--- src/rtl/ps2_display_ctrl.sv ---
// ps2_display_ctrl
// Assembles PS/2 scan-code bytes into complete make/break sequences and
// drives the 4-digit hex display word plus an error flag.
//
// Ports:
//   clk           system clock, rising edge
//   rst_n         asynchronous active-low reset
//   code_valid    one-cycle strobe qualifying code / code_err
//   code          received scan-code byte
//   code_err      parity/frame error for this byte
//   clear         synchronous request: blank display, drop sequence, end error
//   display_data  16-bit word to the display decoder (digit 3 = [15:12])
//   display_err   error flag to the display decoder
//   key_event     one-cycle pulse when display_data takes a completed sequence
//
// Handshake: code_valid is a single-cycle strobe with no back-pressure; every
// strobe is consumed on the edge that samples it. All outputs are registers,
// so results appear one cycle after the strobe.
//
// FSM state is held in the named enum register 'state' (IDLE/GOT_E0/GOT_F0)
// and the informational 'ext' flag, both probeable by hierarchical reference.

module ps2_display_ctrl #(
    parameter int ERR_HOLD_CYCLES = 50_000_000,
    parameter int TIMEOUT_CYCLES  = 2_500_000
) (
    input  logic        clk,
    input  logic        rst_n,
    input  logic        code_valid,
    input  logic [7:0]  code,
    input  logic        code_err,
    input  logic        clear,
    output logic [15:0] display_data,
    output logic        display_err,
    output logic        key_event
);

    localparam int HW = $clog2(ERR_HOLD_CYCLES + 1);
    localparam int TW = $clog2(TIMEOUT_CYCLES + 1);
    localparam logic [HW-1:0] HOLD_LOAD = HW'(ERR_HOLD_CYCLES);
    localparam logic [TW-1:0] TO_LOAD   = TW'(TIMEOUT_CYCLES);

    typedef enum logic [1:0] {
        IDLE   = 2'd0,
        GOT_E0 = 2'd1,
        GOT_F0 = 2'd2
    } state_t;

    state_t        state;
    logic          ext;
    logic [TW-1:0] to_cnt;
    logic [HW-1:0] hold_cnt;

    state_t        nxt_state;
    logic          nxt_ext;
    logic          raise_err;
    logic          complete;
    logic [15:0]   comp_word;
    logic          to_load;
    logic          is_e0;
    logic          is_f0;

    assign is_e0 = (code == 8'hE0);
    assign is_f0 = (code == 8'hF0);

    // Sequence decoding. A strobe in the cycle the timeout counter is at its
    // last count is processed normally; the timeout only fires without one.
    always_comb begin
        nxt_state = state;
        nxt_ext   = ext;
        raise_err = 1'b0;
        complete  = 1'b0;
        comp_word = display_data;
        to_load   = 1'b0;
        case (state)
            IDLE: begin
                if (code_valid) begin
                    if (code_err) begin
                        raise_err = 1'b1;
                    end else if (is_e0) begin
                        nxt_state = GOT_E0;
                        to_load   = 1'b1;
                    end else if (is_f0) begin
                        nxt_state = GOT_F0;
                        nxt_ext   = 1'b0;
                        to_load   = 1'b1;
                    end else begin
                        complete  = 1'b1;
                        comp_word = {8'h00, code};
                    end
                end
            end
            GOT_E0: begin
                if (code_valid) begin
                    if (code_err) begin
                        raise_err = 1'b1;
                        nxt_state = IDLE;
                    end else if (is_e0) begin
                        to_load = 1'b1;
                    end else if (is_f0) begin
                        nxt_state = GOT_F0;
                        nxt_ext   = 1'b1;
                        to_load   = 1'b1;
                    end else begin
                        complete  = 1'b1;
                        comp_word = {8'hE0, code};
                        nxt_state = IDLE;
                    end
                end else if (to_cnt <= TW'(1)) begin
                    raise_err = 1'b1;
                    nxt_state = IDLE;
                end
            end
            GOT_F0: begin
                if (code_valid) begin
                    nxt_state = IDLE;
                    if (code_err || is_e0 || is_f0) begin
                        raise_err = 1'b1;
                    end else begin
                        // E0 F0 b also displays F0b; ext is not shown.
                        complete  = 1'b1;
                        comp_word = {8'hF0, code};
                    end
                end else if (to_cnt <= TW'(1)) begin
                    raise_err = 1'b1;
                    nxt_state = IDLE;
                end
            end
            default: begin
                nxt_state = IDLE;
            end
        endcase
    end

    always_ff @(posedge clk or negedge rst_n) begin
        if (!rst_n) begin
            state        <= IDLE;
            ext          <= 1'b0;
            to_cnt       <= '0;
            hold_cnt     <= '0;
            display_data <= 16'h0000;
            display_err  <= 1'b0;
            key_event    <= 1'b0;
        end else if (clear) begin
            // clear beats a coincident strobe: the byte is dropped.
            state        <= IDLE;
            ext          <= 1'b0;
            to_cnt       <= '0;
            hold_cnt     <= '0;
            display_data <= 16'h0000;
            display_err  <= 1'b0;
            key_event    <= 1'b0;
        end else begin
            state     <= nxt_state;
            ext       <= nxt_ext;
            key_event <= complete;
            if (complete) begin
                display_data <= comp_word;
            end

            if (to_load) begin
                to_cnt <= TO_LOAD;
            end else if (nxt_state == IDLE) begin
                to_cnt <= '0;
            end else if (to_cnt != '0) begin
                to_cnt <= to_cnt - TW'(1);
            end

            // A new error retriggers the hold; the flag drops on the edge
            // where the hold count runs out.
            if (raise_err) begin
                hold_cnt    <= HOLD_LOAD;
                display_err <= 1'b1;
            end else if (hold_cnt != '0) begin
                hold_cnt <= hold_cnt - HW'(1);
                if (hold_cnt == HW'(1)) begin
                    display_err <= 1'b0;
                end
            end
        end
    end

endmodule

--- config.mk ---
export PLATFORM = asap7
export DESIGN_NAME = ps2_display_ctrl
export DESIGN_NICKNAME = d
export VERILOG_FILES = /design/src/rtl/ps2_display_ctrl.sv
export SDC_FILE = /design/constraint.sdc
export NUM_CORES = 1
export LEC_CHECK = 0
export BUFFER_PORTS_ARGS = -buffer_cell BUFx2_ASAP7_75t_R
export CELL_PAD_IN_SITES_DETAIL_PLACEMENT = 0
export CELL_PAD_IN_SITES_GLOBAL_PLACEMENT = 1
export CORE_UTILIZATION = 54
export CORNER = TC
export CTS_CLUSTER_SIZE = 28
export DETAILED_ROUTE_END_ITERATION = 6
export GPL_ROUTABILITY_DRIVEN = 0
export PLACE_DENSITY_LB_ADDON = 0.1
export SYNTH_ARGS = -nofsm -noshare
export SYNTH_HDL_FRONTEND = slang
export SYNTH_SLANG_ARGS = --single-unit
--- constraint.sdc ---
# times in ps, capacitances in fF
create_clock -name clk -period 500 [get_ports clk]
set_input_delay 25 -clock clk [delete_from_list [all_inputs] [get_ports clk]]
set_output_delay 25 -clock clk [all_outputs]
set_load 3 [all_outputs]
=== Word level (Yosys, flattened, before mapping) ===
Index checks and enable logic that the tools add are counted.

* Mux-type cells: 56
* Reductions and logical operators: 14
* $lt $le $gt $ge: 1
* Add/sub/neg operators: 2
* Equal/unequal tests: 15

{| class="wikitable"
|+ Operators by type and width
! operator !! number
|-
| two-way mux 16 bit || 12
|-
| two-way mux 22 bit || 4
|-
| two-way mux 26 bit || 3
|-
| one-hot mux 16 bit (3 select lines) || 1
|-
| inequality test 3 bit, second input constant || 10
|-
| equality test 26 x 1 -> 1 bit, second input constant || 1
|-
| nonzero test 26 bit || 1
|-
| subtractor 26 x 1 -> 26 bit, second input constant || 1
|-
| <= comparator 22 x 1 -> 1 bit, second input constant || 1
|-
| two-way mux 1 bit || 22
|-
| two-way mux 2 bit || 11
|-
| nonzero test 22 bit || 1
|-
| subtractor 22 x 1 -> 22 bit, second input constant || 1
|-
| equality test 8 bit, second input constant || 2
|-
| AND reduction 12 bit || 1
|-
| nonzero test 4 bit || 2
|-
| one-hot mux 2 bit (3 select lines) || 1
|-
| nonzero test 3 bit || 2
|-
| logical NOT 2 bit || 2
|-
| one-hot mux 1 bit (3 select lines) || 1
|-
| equality test 2 x 1 -> 1 bit, second input constant || 1
|-
| equality test 2 bit, second input constant || 1
|-
| logical OR 1 bit || 2
|-
| one-hot mux 1 bit (2 select lines) || 1
|-
| other kinds (3) || 3
|}

* Bits of input ports: 13
* Flip-flop bits (word level): 68
* Output and inout bits: 18
* Logic and storage cells: 94

=== Logic depth before layout (Yosys ltp) ===
Gate-level depths: netlist of run 1.

* Depth in word-level cells: 10
* Depth in mapped cells: 7
* Mapped depth without buffers: 5

=== Least setup slack after synthesis of run 1 ===
No wires, ideal clock.

* Path type: reg-to-reg
* Start point: register to_cnt[10]
* End point: register hold_cnt[19]
* Slack: 207.4 ps
* Required time: 471.8 ps
* Clock period less this slack: 292.6 ps
* Cell stages (with the launch flop): 7
* Setup time: 28.2 ps
* Arrival time: 264.4 ps
* Cells stage by stage: DFFASRHQNx1 AND4x1 AND5x2 AO21x2 AOI21x1 BUFx6f OAI22x1

* Longest elaborated chain between the ends: 6

{| class="wikitable"
|+ RTL lines
! element !! RTL line !! text
|-
| start: declaration || 51 || <nowiki>logic [TW-1:0] to_cnt;</nowiki>
|-
| start signal: assignment || 166 || <nowiki>to_cnt <= to_cnt - TW'(1);</nowiki>
|-
| <= comparator 22 x 1 -> 1 bit * || 109, 124 ||
|-
| two-way mux 1 bit * || 109, 124 ||
|-
| two-way mux 1 bit (on tied branches) || 115, 94 ||
|-
| one-hot mux 1 bit (3 select lines) * || 75 || <nowiki>case (state)</nowiki>
|-
| two-way mux 26 bit || 171 || <nowiki>if (raise_err) begin</nowiki>
|-
| two-way mux 26 bit || 144 || <nowiki>end else if (clear) begin</nowiki>
|-
| end signal: assignment || 175 || <nowiki>hold_cnt <= hold_cnt - HW'(1);</nowiki>
|-
| end: declaration || 52 || <nowiki>logic [HW-1:0] hold_cnt;</nowiki>
|}

Mark *: on every way between the ends. The rest lies on a longest branch, timed or not.
A chain may end at the register's enable or synchronous reset.

=== Worst setup path in the final report of run 1 ===
* Start point: register to_cnt[10]
* End point: register hold_cnt[3]

Same word-level chain as after synthesis.

==> results.py, run 1 <==
metrics = {
    "power": {
        "design_power_total_w": 0.000311,
        "power.density_cell_area_nw_per_um2": 5380,
        "static-leakage-power_nw": 40.6,
        "vdd_ir_drop_max_uv": 2110,
    },
    "finish": {
        "fillCellCount": 503,
        "highest_count_cells_in_the_layout_ignoring_fill_and_taps": "62 x DFFASRHQNx1_ASAP7_75t_R, 62 x TIEHIx1_ASAP7_75t_R, 52 x BUFx2_ASAP7_75t_R",
        "diodes": 0,
        "nets": 425,
        "post_route_cells_drive_above_1_share_pct": 30.8,
        "post-route-cell-area_um2": 57.9,
        "final_cell_count_no_fill": 486,
        "synthToLayoutAreaGrowth_pct": 16.0,
    },
    "global_routing": {
        "grt.overflow.total": 0,
        "gr-usage-all-layers_pct": 7.72,
        "grt_pass1_vias": 3149,
        "grt_start_max_net_pins": 63,
        "first_pass_grt_wire_length_um": 1370,
    },
    "clocking": {
        "holdBufCountCts": 15,
        "tritoncts": "done",
        "cts_root_buffer": "BUFx2_ASAP7_75t_R",
        "cts.path.max_buffers": 2,
        "cts.repair.resized": 0,
        "h_tree_level_count": 3,
        "numCtsBuffers": 9,
        "clock_latency_on_the_worst_skew_pair_ps": 62,
        "clock_sink_count": 62,
        "post-cts-setup-buffers": 0,
        "cts.clk_slew.worst_paths_ps": 32,
    },
    "synthesis": {
        "ys_types": 36,
        "top_cells_by_area_in_the_synthesized_netlist": "DFFASRHQNx1_ASAP7_75t_R 47%, XNOR2x2_ASAP7_75t_R 6.1%, AOI21x1_ASAP7_75t_R 5.6%",
        "synth-seq-cells": 62,
        "synthDominantAreaCellType": "DFFASRHQNx1_ASAP7_75t_R",
        "synthCells": 310,
        "synthesis.yosys.warnings": 1,
        "syn_area_um2": 49.9,
        "synth_top_area_share_pct": 47.1,
        "synth.avg_cell_area_um2": 0.161,
        "ys_seq_area_share_pct": 47.1,
    },
    "worst_setup_path": {
        "critical_path.endpoint_type": "register",
        "worstSetupStartpointType": "register",
        "data_arrival_time_at_the_worst_slack_endpoint_ps": 405,
        "worst_setup_path_startpoint": "to_cnt[10]$_DFF_PN0_",
        "critical_path.max_fanout": 13,
        "rr_worst_depth": 5,
        "worst_r2r_endpoint": "hold_cnt[3]$_DFFE_PN0P_",
        "r2r_setup_slack_ps": 153,
        "timing_worst_setup_path_type": "register to register",
        "critical_path.reg2reg.startpoint": "to_cnt[10]$_DFF_PN0_",
        "required_ps": 558,
        "cp-endpoint": "hold_cnt[3]$_DFFE_PN0P_",
    },
    "timing": {
        "finalCriticalPeriod_ps": 347,
        "finalSetupViolations": 0,
        "setup_tns_after_final_layout_ps": 0,
        "unrepaired_setup_endpoints_after_global_routing": "no",
        "fmax_mhz": 2880,
        "timing.max_slew.rel_slack_pct": 38.2,
        "total_count_of_max_transition_violations_in_the_final_report": 0,
        "max_slew.worst_pin.slew_ps": 198,
        "hold_viol_final": 0,
        "layout_worst_path_cycle_share_pct": 69.4,
        "skew_ps": 6.03,
    },
    "flow_run": {
        "max_cap_violations": 0,
    },
    "outcome": {
        "outcome": "completed",
    },
    "placement": {
        "placedCellCount": 455,
        "port_buffers": 26,
        "dp_hpwl_um": 574,
        "dpl-instance-area_um2": 55.2,
    },
    "floorplanning": {
        "die_area_um2": 135,
        "die_w_um": 11.6,
        "start_util_pct": 55.2,
        "die-height_um": 11.6,
        "area_of_the_core_um2": 90.3,
        "io-pin-count": 31,
        "num_rows": 35,
    },
    "routing": {
        "via_count": 3248,
        "detail_route.vias_per_cell": 6.68,
        "drt.antenna.violating_nets": 0,
        "post-route-drc-count": 0,
        "firstDrtPassIters": 3,
        "first_iter_violations": 59,
        "postRouteWirelength_um": 814,
        "routedWlPerCell_um": 1.67,
    },
    "hold_path": {
        "worstHoldPathType": "primary input to asynchronous set/reset pin",
    },
}
[sequential cells by signal (all words and copies together) (netlist names)]
signal,count
hold_cnt,26
to_cnt,22
display_data,10
state,2
display_err,1
key_event,1
[stage by stage]
step	setup WS [ps]	hold WS, ps	utilization [%]
floorplan	207	3.84	-
global placement	163	54.4	61.1
detailed placement	156	54.7	61.1
CTS	152	0.269	64.0
global route	140	0.433	64.1
finish	153	0.253	64.1
[area by class of cell]
cell class              instances  area, um^2  area share, %
clock buffers                  13        1.34           2.32
clock inverters                 2       0.146          0.252
inverters                      26        1.14           1.97
multi-input cells             204        23.6           40.9
flip-flops and latches         62        23.5           40.6
well taps                      70        2.04           3.53
tie cells                      66        2.89           4.99
repair buffers                 43        3.15           5.44
[power by group]
part | total, W | internal [W] | switching, W
logic | 0.0000966 | 0.0000457 | 0.0000509
registers | 0.000116 | 0.000105 | 0.0000117
clock network | 0.0000980 | 0.0000465 | 0.0000515
total | 0.000311 | 0.000197 | 0.000114
[worst min path at each step]
stage                                  endpoint  slack (ps)  depth (start not counted)
finish                 hold_cnt[21]$_DFFE_PN0P_         0.3                          2
global route           hold_cnt[25]$_DFFE_PN0P_         0.4                          2
CTS                 display_data[4]$_DFFE_PN0P_         0.3                          3
detailed placement  display_data[2]$_DFFE_PN0P_          55                          2
global placement    display_data[2]$_DFFE_PN0P_          54                          2
floorplan           display_data[0]$_DFFE_PN0P_           4                          0
[critical path: stages, from the launching register on]
cell,delay (ps)
DFFASRHQNx1_ASAP7_75t_R,79
AND4x1_ASAP7_75t_R,42
AND5x2_ASAP7_75t_R,56
AO21x2_ASAP7_75t_R,32
AOI211x1_ASAP7_75t_R,78
AND2x2_ASAP7_75t_R,54
[synthesized netlist by cell type (all sizes together)]
cell,count
AO22,9
OA31,1
OR2,3
BUF,16
TIELO,1
AO21,14
NAND3,2
AOI211,8
DFFASRHQN,62
NAND2,12
OR4,1
AO32,1
AND5,7
XOR2,3
OA211,1
NOR2,8
AND3,25
AND2,17
OA21,21
AOI21,24
XNOR2,20
OAI22,5
INV,26
OAI21,3
OR5,1
AND4,18
TIEHI,1
[layer usage]
metal	global-route usage [%]	vias to the layer above	part of all wire, %	wire [um]
M7	0	-	0	0
M6	0	0	0	0
M5	2.97	0	3.6	29
M4	1.83	36	5.7	46
M3	17.2	140	55	446
M2	15.5	1846	36	291
M1	-	1226	-	-
[kinds of logic after synthesis]
kind of cell / synth area share, %
AOI/OAI and AO/OA: 20.6
DFF: 47.1
buffers and inverters: 5.32
other: 0.175
and+or+nand+nor: 19.3
xor gates and xnor gates: 7.42
Note: power is estimated with default switching activity, not from simulation.
==> inputs of run 2 (changes only) <==
CORE_UTILIZATION = 45   (was 54)
clock period = 300 ps   (was 500 ps; I/O delays follow)
==> results.py, run 2 (synthesized netlist as in run 1, its figures left out) <==
metrics = {
    "outcome": {
        "outcome": "completed",
    },
    "routing": {
        "firstDrtPassIters": 4,
        "m2_length_um": 360,
        "drt.antenna.violating_nets": 0,
        "detail_route.vias_per_cell": 6.33,
        "routedWlPerCell_um": 1.66,
        "post-route-drc-count": 0,
        "via_count": 3407,
        "first_iter_violations": 96,
        "postRouteWirelength_um": 895,
        "m4RoutedLength_um": 41,
        "dr_wl_m3_um": 457,
    },
    "clocking": {
        "h_tree_level_count": 3,
        "cts.clk_slew.worst_paths_ps": 31,
        "cts_root_buffer": "BUFx2_ASAP7_75t_R",
        "numCtsBuffers": 9,
        "cts.path.max_buffers": 2,
        "clock_latency_on_the_worst_skew_pair_ps": 63,
        "clock_sink_count": 62,
        "tritoncts": "done",
    },
    "timing": {
        "setup_tns_after_final_layout_ps": 0,
        "layout_worst_path_cycle_share_pct": 96.4,
        "total_count_of_max_transition_violations_in_the_final_report": 0,
        "hold_viol_final": 0,
        "finalSetupViolations": 0,
        "timing.max_slew.rel_slack_pct": 66.7,
        "finalCriticalPeriod_ps": 289,
        "max_slew.worst_pin.slew_ps": 107,
        "unrepaired_setup_endpoints_after_global_routing": "no",
        "fmax_mhz": 3460,
        "skew_ps": 5.43,
    },
    "finish": {
        "final_cell_count_no_fill": 538,
        "synthToLayoutAreaGrowth_pct": 24.4,
        "nets": 471,
        "post_route_cells_drive_above_1_share_pct": 37.7,
        "highest_count_cells_in_the_layout_ignoring_fill_and_taps": "62 x DFFASRHQNx1_ASAP7_75t_R, 62 x TIEHIx1_ASAP7_75t_R, 61 x BUFx2_ASAP7_75t_R",
        "diodes": 0,
        "fillCellCount": 605,
        "top_register": "hold_cnt",
        "postLayoutCoreUtil_pct": 57.7,
        "largestRegisters": "hold_cnt (26), to_cnt (22), display_data (10)",
        "largest_register_ffs": 26,
    },
    "worst_setup_path": {
        "timing.critical_path.max_delay_family": "simple AND/OR/NAND/NOR gates",
        "timing.critical_path.depth": 6,
        "critical-path-max-stage-delay_ps": 71,
        "data_arrival_time_at_the_worst_slack_endpoint_ps": 348,
        "timing_worst_setup_path_type": "register to register",
        "crit_buf_inv": 1,
        "critical_path.endpoint_type": "register",
        "crit_slowest_cell": "DFFASRHQNx1_ASAP7_75t_R",
        "rr_worst_depth": 6,
        "crit_path_cell_trace": "AND4x1 -> AND5x2 -> BUFx3 -> AND5x1 -> XNOR2x2 -> AO21x1",
        "required_ps": 358,
        "critical_path.max_fanout": 6,
        "worstSetupStartpointType": "register",
    },
    "placement": {
        "port_buffers": 26,
        "placedCellCount": 500,
        "dp_hpwl_um": 643,
    },
    "floorplanning": {
        "start_util_pct": 46.4,
        "die_area_um2": 157,
        "io-pin-count": 31,
        "num_rows": 38,
        "area_of_the_core_um2": 107,
        "die-height_um": 12.5,
        "die_w_um": 12.5,
    },
    "power": {
        "vdd_ir_drop_max_uv": 2910,
        "power.density_cell_area_nw_per_um2": 8690,
        "static-leakage-power_nw": 48.0,
    },
    "flow_run": {
        "max_cap_violations": 0,
    },
    "global_routing": {
        "gr-usage-all-layers_pct": 7.65,
        "first_pass_grt_wire_length_um": 1520,
        "grt_start_max_net_pins": 40,
        "grt.overflow.total": 0,
        "grt_pass1_vias": 3359,
    },
    "hold_path": {
        "worstHoldPathType": "primary input to register",
        "worstHoldPathCells": 4,
    },
}
==> run 2: cell types whose count changed in the layout (fill, tap and decap cells not counted) <==
cell	change
BUFx2_ASAP7_75t_R	+9
BUFx3_ASAP7_75t_R	+36
BUFx10_ASAP7_75t_R	-2
INVx3_ASAP7_75t_R	-2
BUFx6f_ASAP7_75t_R	+3
BUFx8_ASAP7_75t_R	+2
==> run 2: metrics by stage <==
| step | setup WS (ps) | total power [W] | hold WS (ps) | instance area [um^2] |
|---|---|---|---|---|
| 3_5_place_dp | 14.9 | 0.000381 | 36.2 | 59.0 |
| 6_report | 10.7 | 0.000539 | 4.02 | 62.1 |
| 4_1_cts | 10.3 | 0.000541 | 0.0234 | 62.0 |
| 2_1_floorplan | 7.37 | 0.000340 | -6.16 | 52.7 |
| 3_3_place_gp | 15.6 | 0.000379 | 34.8 | 59.0 |
| 5_1_grt | 2.22 | 0.000560 | 0.457 | 62.1 |
==> run 2: metal layers <==
layer	GRT usage (%)	part of all wire, %	up-vias
M2	16.8	40	1945
M6	0	0	0
M3	15.6	51	110
M5	3.50	4.0	0
M1	-	-	1318
M7	0	0	-
M4	1.74	4.6	34
==> run 2: path summary, 6_finish.rpt <==
check                                                  from                          end  slack [ps]
max in group asynchronous                             rst_n     hold_cnt[13]$_DFFE_PN0P_         236
worst min register to register  display_data[4]$_DFFE_PN0P_  display_data[4]$_DFFE_PN0P_          67
min in group asynchronous                             rst_n           state[1]$_DFF_PN0_          11
worst min-delay path                                  clear     hold_cnt[15]$_DFFE_PN0P_           4
worst max register to register          to_cnt[9]$_DFF_PN0_         to_cnt[21]$_DFF_PN0_          11
worst max-delay path                    to_cnt[9]$_DFF_PN0_         to_cnt[21]$_DFF_PN0_          11
==> run 2: final cells by class <==
class	count	area, um^2	share of cell area [%]
multi-input cells	204	23.6	38.1
flip-flops and latches	62	23.5	37.9
repair buffers	89	7.25	11.7
tie cells	66	2.89	4.65
well taps	76	2.22	3.57
clock buffers	15	1.43	2.30
inverters	26	1.14	1.83
==> run 2: repair_timing <==
action                                 4_1_cts  5_1_grt
setup buffers                                0        0
endpoints found under the hold margin       40        1
hold buffers                                22        1
setup endpoints to repair                    0        0
gates resized for setup                      0        0
==> run 2: worst reg2reg max path, stage delays in order (launching register included) <==
cell                     delay (ps)
DFFASRHQNx1_ASAP7_75t_R          71
AND4x1_ASAP7_75t_R               42
AND5x2_ASAP7_75t_R               48
BUFx3_ASAP7_75t_R                26
AND5x1_ASAP7_75t_R               43
XNOR2x2_ASAP7_75t_R              36
AO21x1_ASAP7_75t_R               20
==> run 2: power breakdown <==
group | internal, W | switching, W
clock | 0.0000756 | 0.0000836
sequential | 0.000174 | 0.0000114
combinational | 0.0000959 | 0.0000984
==> inputs of run 3 (changes only) <==
GPL_TIMING_DRIVEN = 0   (was unset)
==> results.py, run 3 (synthesized netlist as in run 1, its figures left out) <==
metrics = {
    "timing": {
        "unrepaired_setup_endpoints_after_global_routing": "no",
        "setup_tns_after_final_layout_ps": 0,
        "total_count_of_max_transition_violations_in_the_final_report": 0,
        "max_slew.worst_pin.slew_ps": 271,
        "hold_viol_final": 0,
        "finalSetupViolations": 0,
        "skew_ps": 5.26,
        "finalCriticalPeriod_ps": 295,
        "fmax_mhz": 3390,
        "timing.max_slew.rel_slack_pct": 15.4,
        "layout_worst_path_cycle_share_pct": 98.2,
    },
    "worst_setup_path": {
        "data_arrival_time_at_the_worst_slack_endpoint_ps": 354,
        "critical_path.max_fanout": 5,
        "crit_slowest_cell": "DFFASRHQNx1_ASAP7_75t_R",
        "timing_worst_setup_path_type": "register to register",
        "critical_path.reg2reg.startpoint": "to_cnt[16]$_DFF_PN0_",
        "r2r_setup_slack_ps": 5,
        "required_ps": 359,
        "rr_worst_depth": 7,
        "worstSetupStartpointType": "register",
        "critical_path.endpoint_type": "register",
        "crit_path_cell_trace": "AND3x2 -> AND5x1 -> AO21x2 -> AOI211x1 -> BUFx3 -> BUFx6f -> AND2x4",
        "worst_r2r_endpoint": "hold_cnt[8]$_DFFE_PN0P_",
        "critical-path-max-stage-delay_ps": 75,
    },
    "finish": {
        "post_route_cells_drive_above_1_share_pct": 38.9,
        "synthToLayoutAreaGrowth_pct": 25.4,
        "highest_count_cells_in_the_layout_ignoring_fill_and_taps": "69 x BUFx2_ASAP7_75t_R, 62 x DFFASRHQNx1_ASAP7_75t_R, 62 x TIEHIx1_ASAP7_75t_R",
        "most_common_cell_after_layout_fill_and_taps_aside": "BUFx2_ASAP7_75t_R",
        "fillCellCount": 582,
        "area.sequential_um2": 23.5,
        "postLayoutCoreUtil_pct": 58.2,
        "multi_input_comb_area_um2": 23.9,
        "largestRegisters": "hold_cnt (26), to_cnt (22), display_data (10)",
        "diodes": 0,
        "nets": 473,
        "top_register": "hold_cnt",
        "largest_register_ffs": 26,
    },
    "power": {
        "static-leakage-power_nw": 48.6,
        "vdd_ir_drop_max_uv": 3980,
        "design_power_total_w": 0.000543,
        "power.density_cell_area_nw_per_um2": 8690,
    },
    "placement": {
        "dp_hpwl_um": 590,
        "port_buffers": 25,
    },
    "routing": {
        "firstDrtPassIters": 2,
        "drt.antenna.violating_nets": 0,
        "first_iter_violations": 65,
        "via_count": 3412,
        "detail_route.vias_per_cell": 6.31,
        "routedWlPerCell_um": 1.67,
        "postRouteWirelength_um": 903,
        "post-route-drc-count": 0,
    },
    "hold_path": {
        "worstHoldPathType": "primary input to asynchronous set/reset pin",
    },
    "global_routing": {
        "grt_start_max_net_pins": 63,
        "grt.overflow.total": 0,
        "gr-usage-all-layers_pct": 7.39,
        "grt_pass1_vias": 3178,
        "first_pass_grt_wire_length_um": 1460,
    },
    "clocking": {
        "cts_root_buffer": "BUFx2_ASAP7_75t_R",
        "cts.clk_slew.worst_paths_ps": 29,
        "tritoncts": "done",
        "cts.path.max_buffers": 2,
        "h_tree_level_count": 3,
        "clock_sink_count": 62,
        "clock_latency_on_the_worst_skew_pair_ps": 63,
        "numCtsBuffers": 9,
    },
    "floorplanning": {
        "die_w_um": 12.5,
        "num_rows": 38,
        "start_util_pct": 46.4,
        "die_area_um2": 157,
        "io-pin-count": 31,
        "area_of_the_core_um2": 107,
        "die-height_um": 12.5,
    },
    "outcome": {
        "outcome": "completed",
    },
    "flow_run": {
        "max_cap_violations": 0,
    },
}
## run 3: cell count changes in the layout (fill, tap and decap cells not counted), sizes merged
| cell | before | now |
|---|---|---|
| BUF | 104 | 107 |
## run 3: layer usage
layer / routed length, um / track usage (%) / up-vias
M7: 0 / 0 / -
M6: 0 / 0 / 0
M5: 35 / 3.04 / 0
M4: 44 / 2.11 / 40
M3: 462 / 14.9 / 105
M2: 361 / 16.3 / 1944
M1: - / - / 1323
## run 3: critical path: cells and delay by family (launching register included)
kind | cells | cell delay [ps]
AO/OA/AOI/OAI | 2 | 56
buffers and inverters | 2 | 50
flip-flops | 1 | 75
AND/OR/NAND/NOR | 3 | 109
## run 3: how the worst max path moves through the flow
stage                                 start                  endpoint  slack [ps]  depth (start not counted)
floorplan              to_cnt[10]$_DFF_PN0_  hold_cnt[19]$_DFFE_PN0P_           7                          6
global placement       to_cnt[10]$_DFF_PN0_  hold_cnt[19]$_DFFE_PN0P_         -13                          6
detailed placement     to_cnt[10]$_DFF_PN0_  hold_cnt[19]$_DFFE_PN0P_         -15                          6
CTS                     to_cnt[7]$_DFF_PN0_  hold_cnt[19]$_DFFE_PN0P_        0.04                          6
global route        hold_cnt[0]$_DFFE_PN0P_  hold_cnt[10]$_DFFE_PN0P_         0.2                          6
finish                 to_cnt[16]$_DFF_PN0_   hold_cnt[8]$_DFFE_PN0P_           5                          7
## run 3: final cells by class
type	count	share of cell area [%]
Multi-Input combinational cell	204	38.2
Sequential cell	62	37.6
Timing Repair Buffer	75	9.51
Tie cell	66	4.62
Tap cell	76	3.54
Buffer	16	2.42
Clock buffer	16	2.35
Inverter	26	1.82
## run 3: timing repair
item / CTS / global route
pin swaps: 1 / 5
endpoints found under the hold margin: 13 / 1
resized for setup: 1 / 5
setup endpoints to repair: 35 / 22
hold buffers: 19 / 1
setup buffers: 11 / 17
gates cloned: 0 / 2
## run 3: stage by stage
step                      setup WS [ps]  instances  hold slack (ps)  cell area [um^2]
after floorplan                    7.37        374            -6.16              52.7
after global placement            -13.4        475             44.4              56.7
final                              5.37        541             4.04              62.5
after CTS                        0.0421        521             2.57              60.6
after detailed placement          -14.7        475             44.8              56.7
after global routing              0.179        541             1.04              62.5
## run 3: power by group
group          internal, W  total, W  switching, W  leakage (nW)
registers         0.000175  0.000191     0.0000159          9.15
clock network    0.0000760  0.000160     0.0000842          1.60
logic            0.0000975  0.000193     0.0000952          37.9
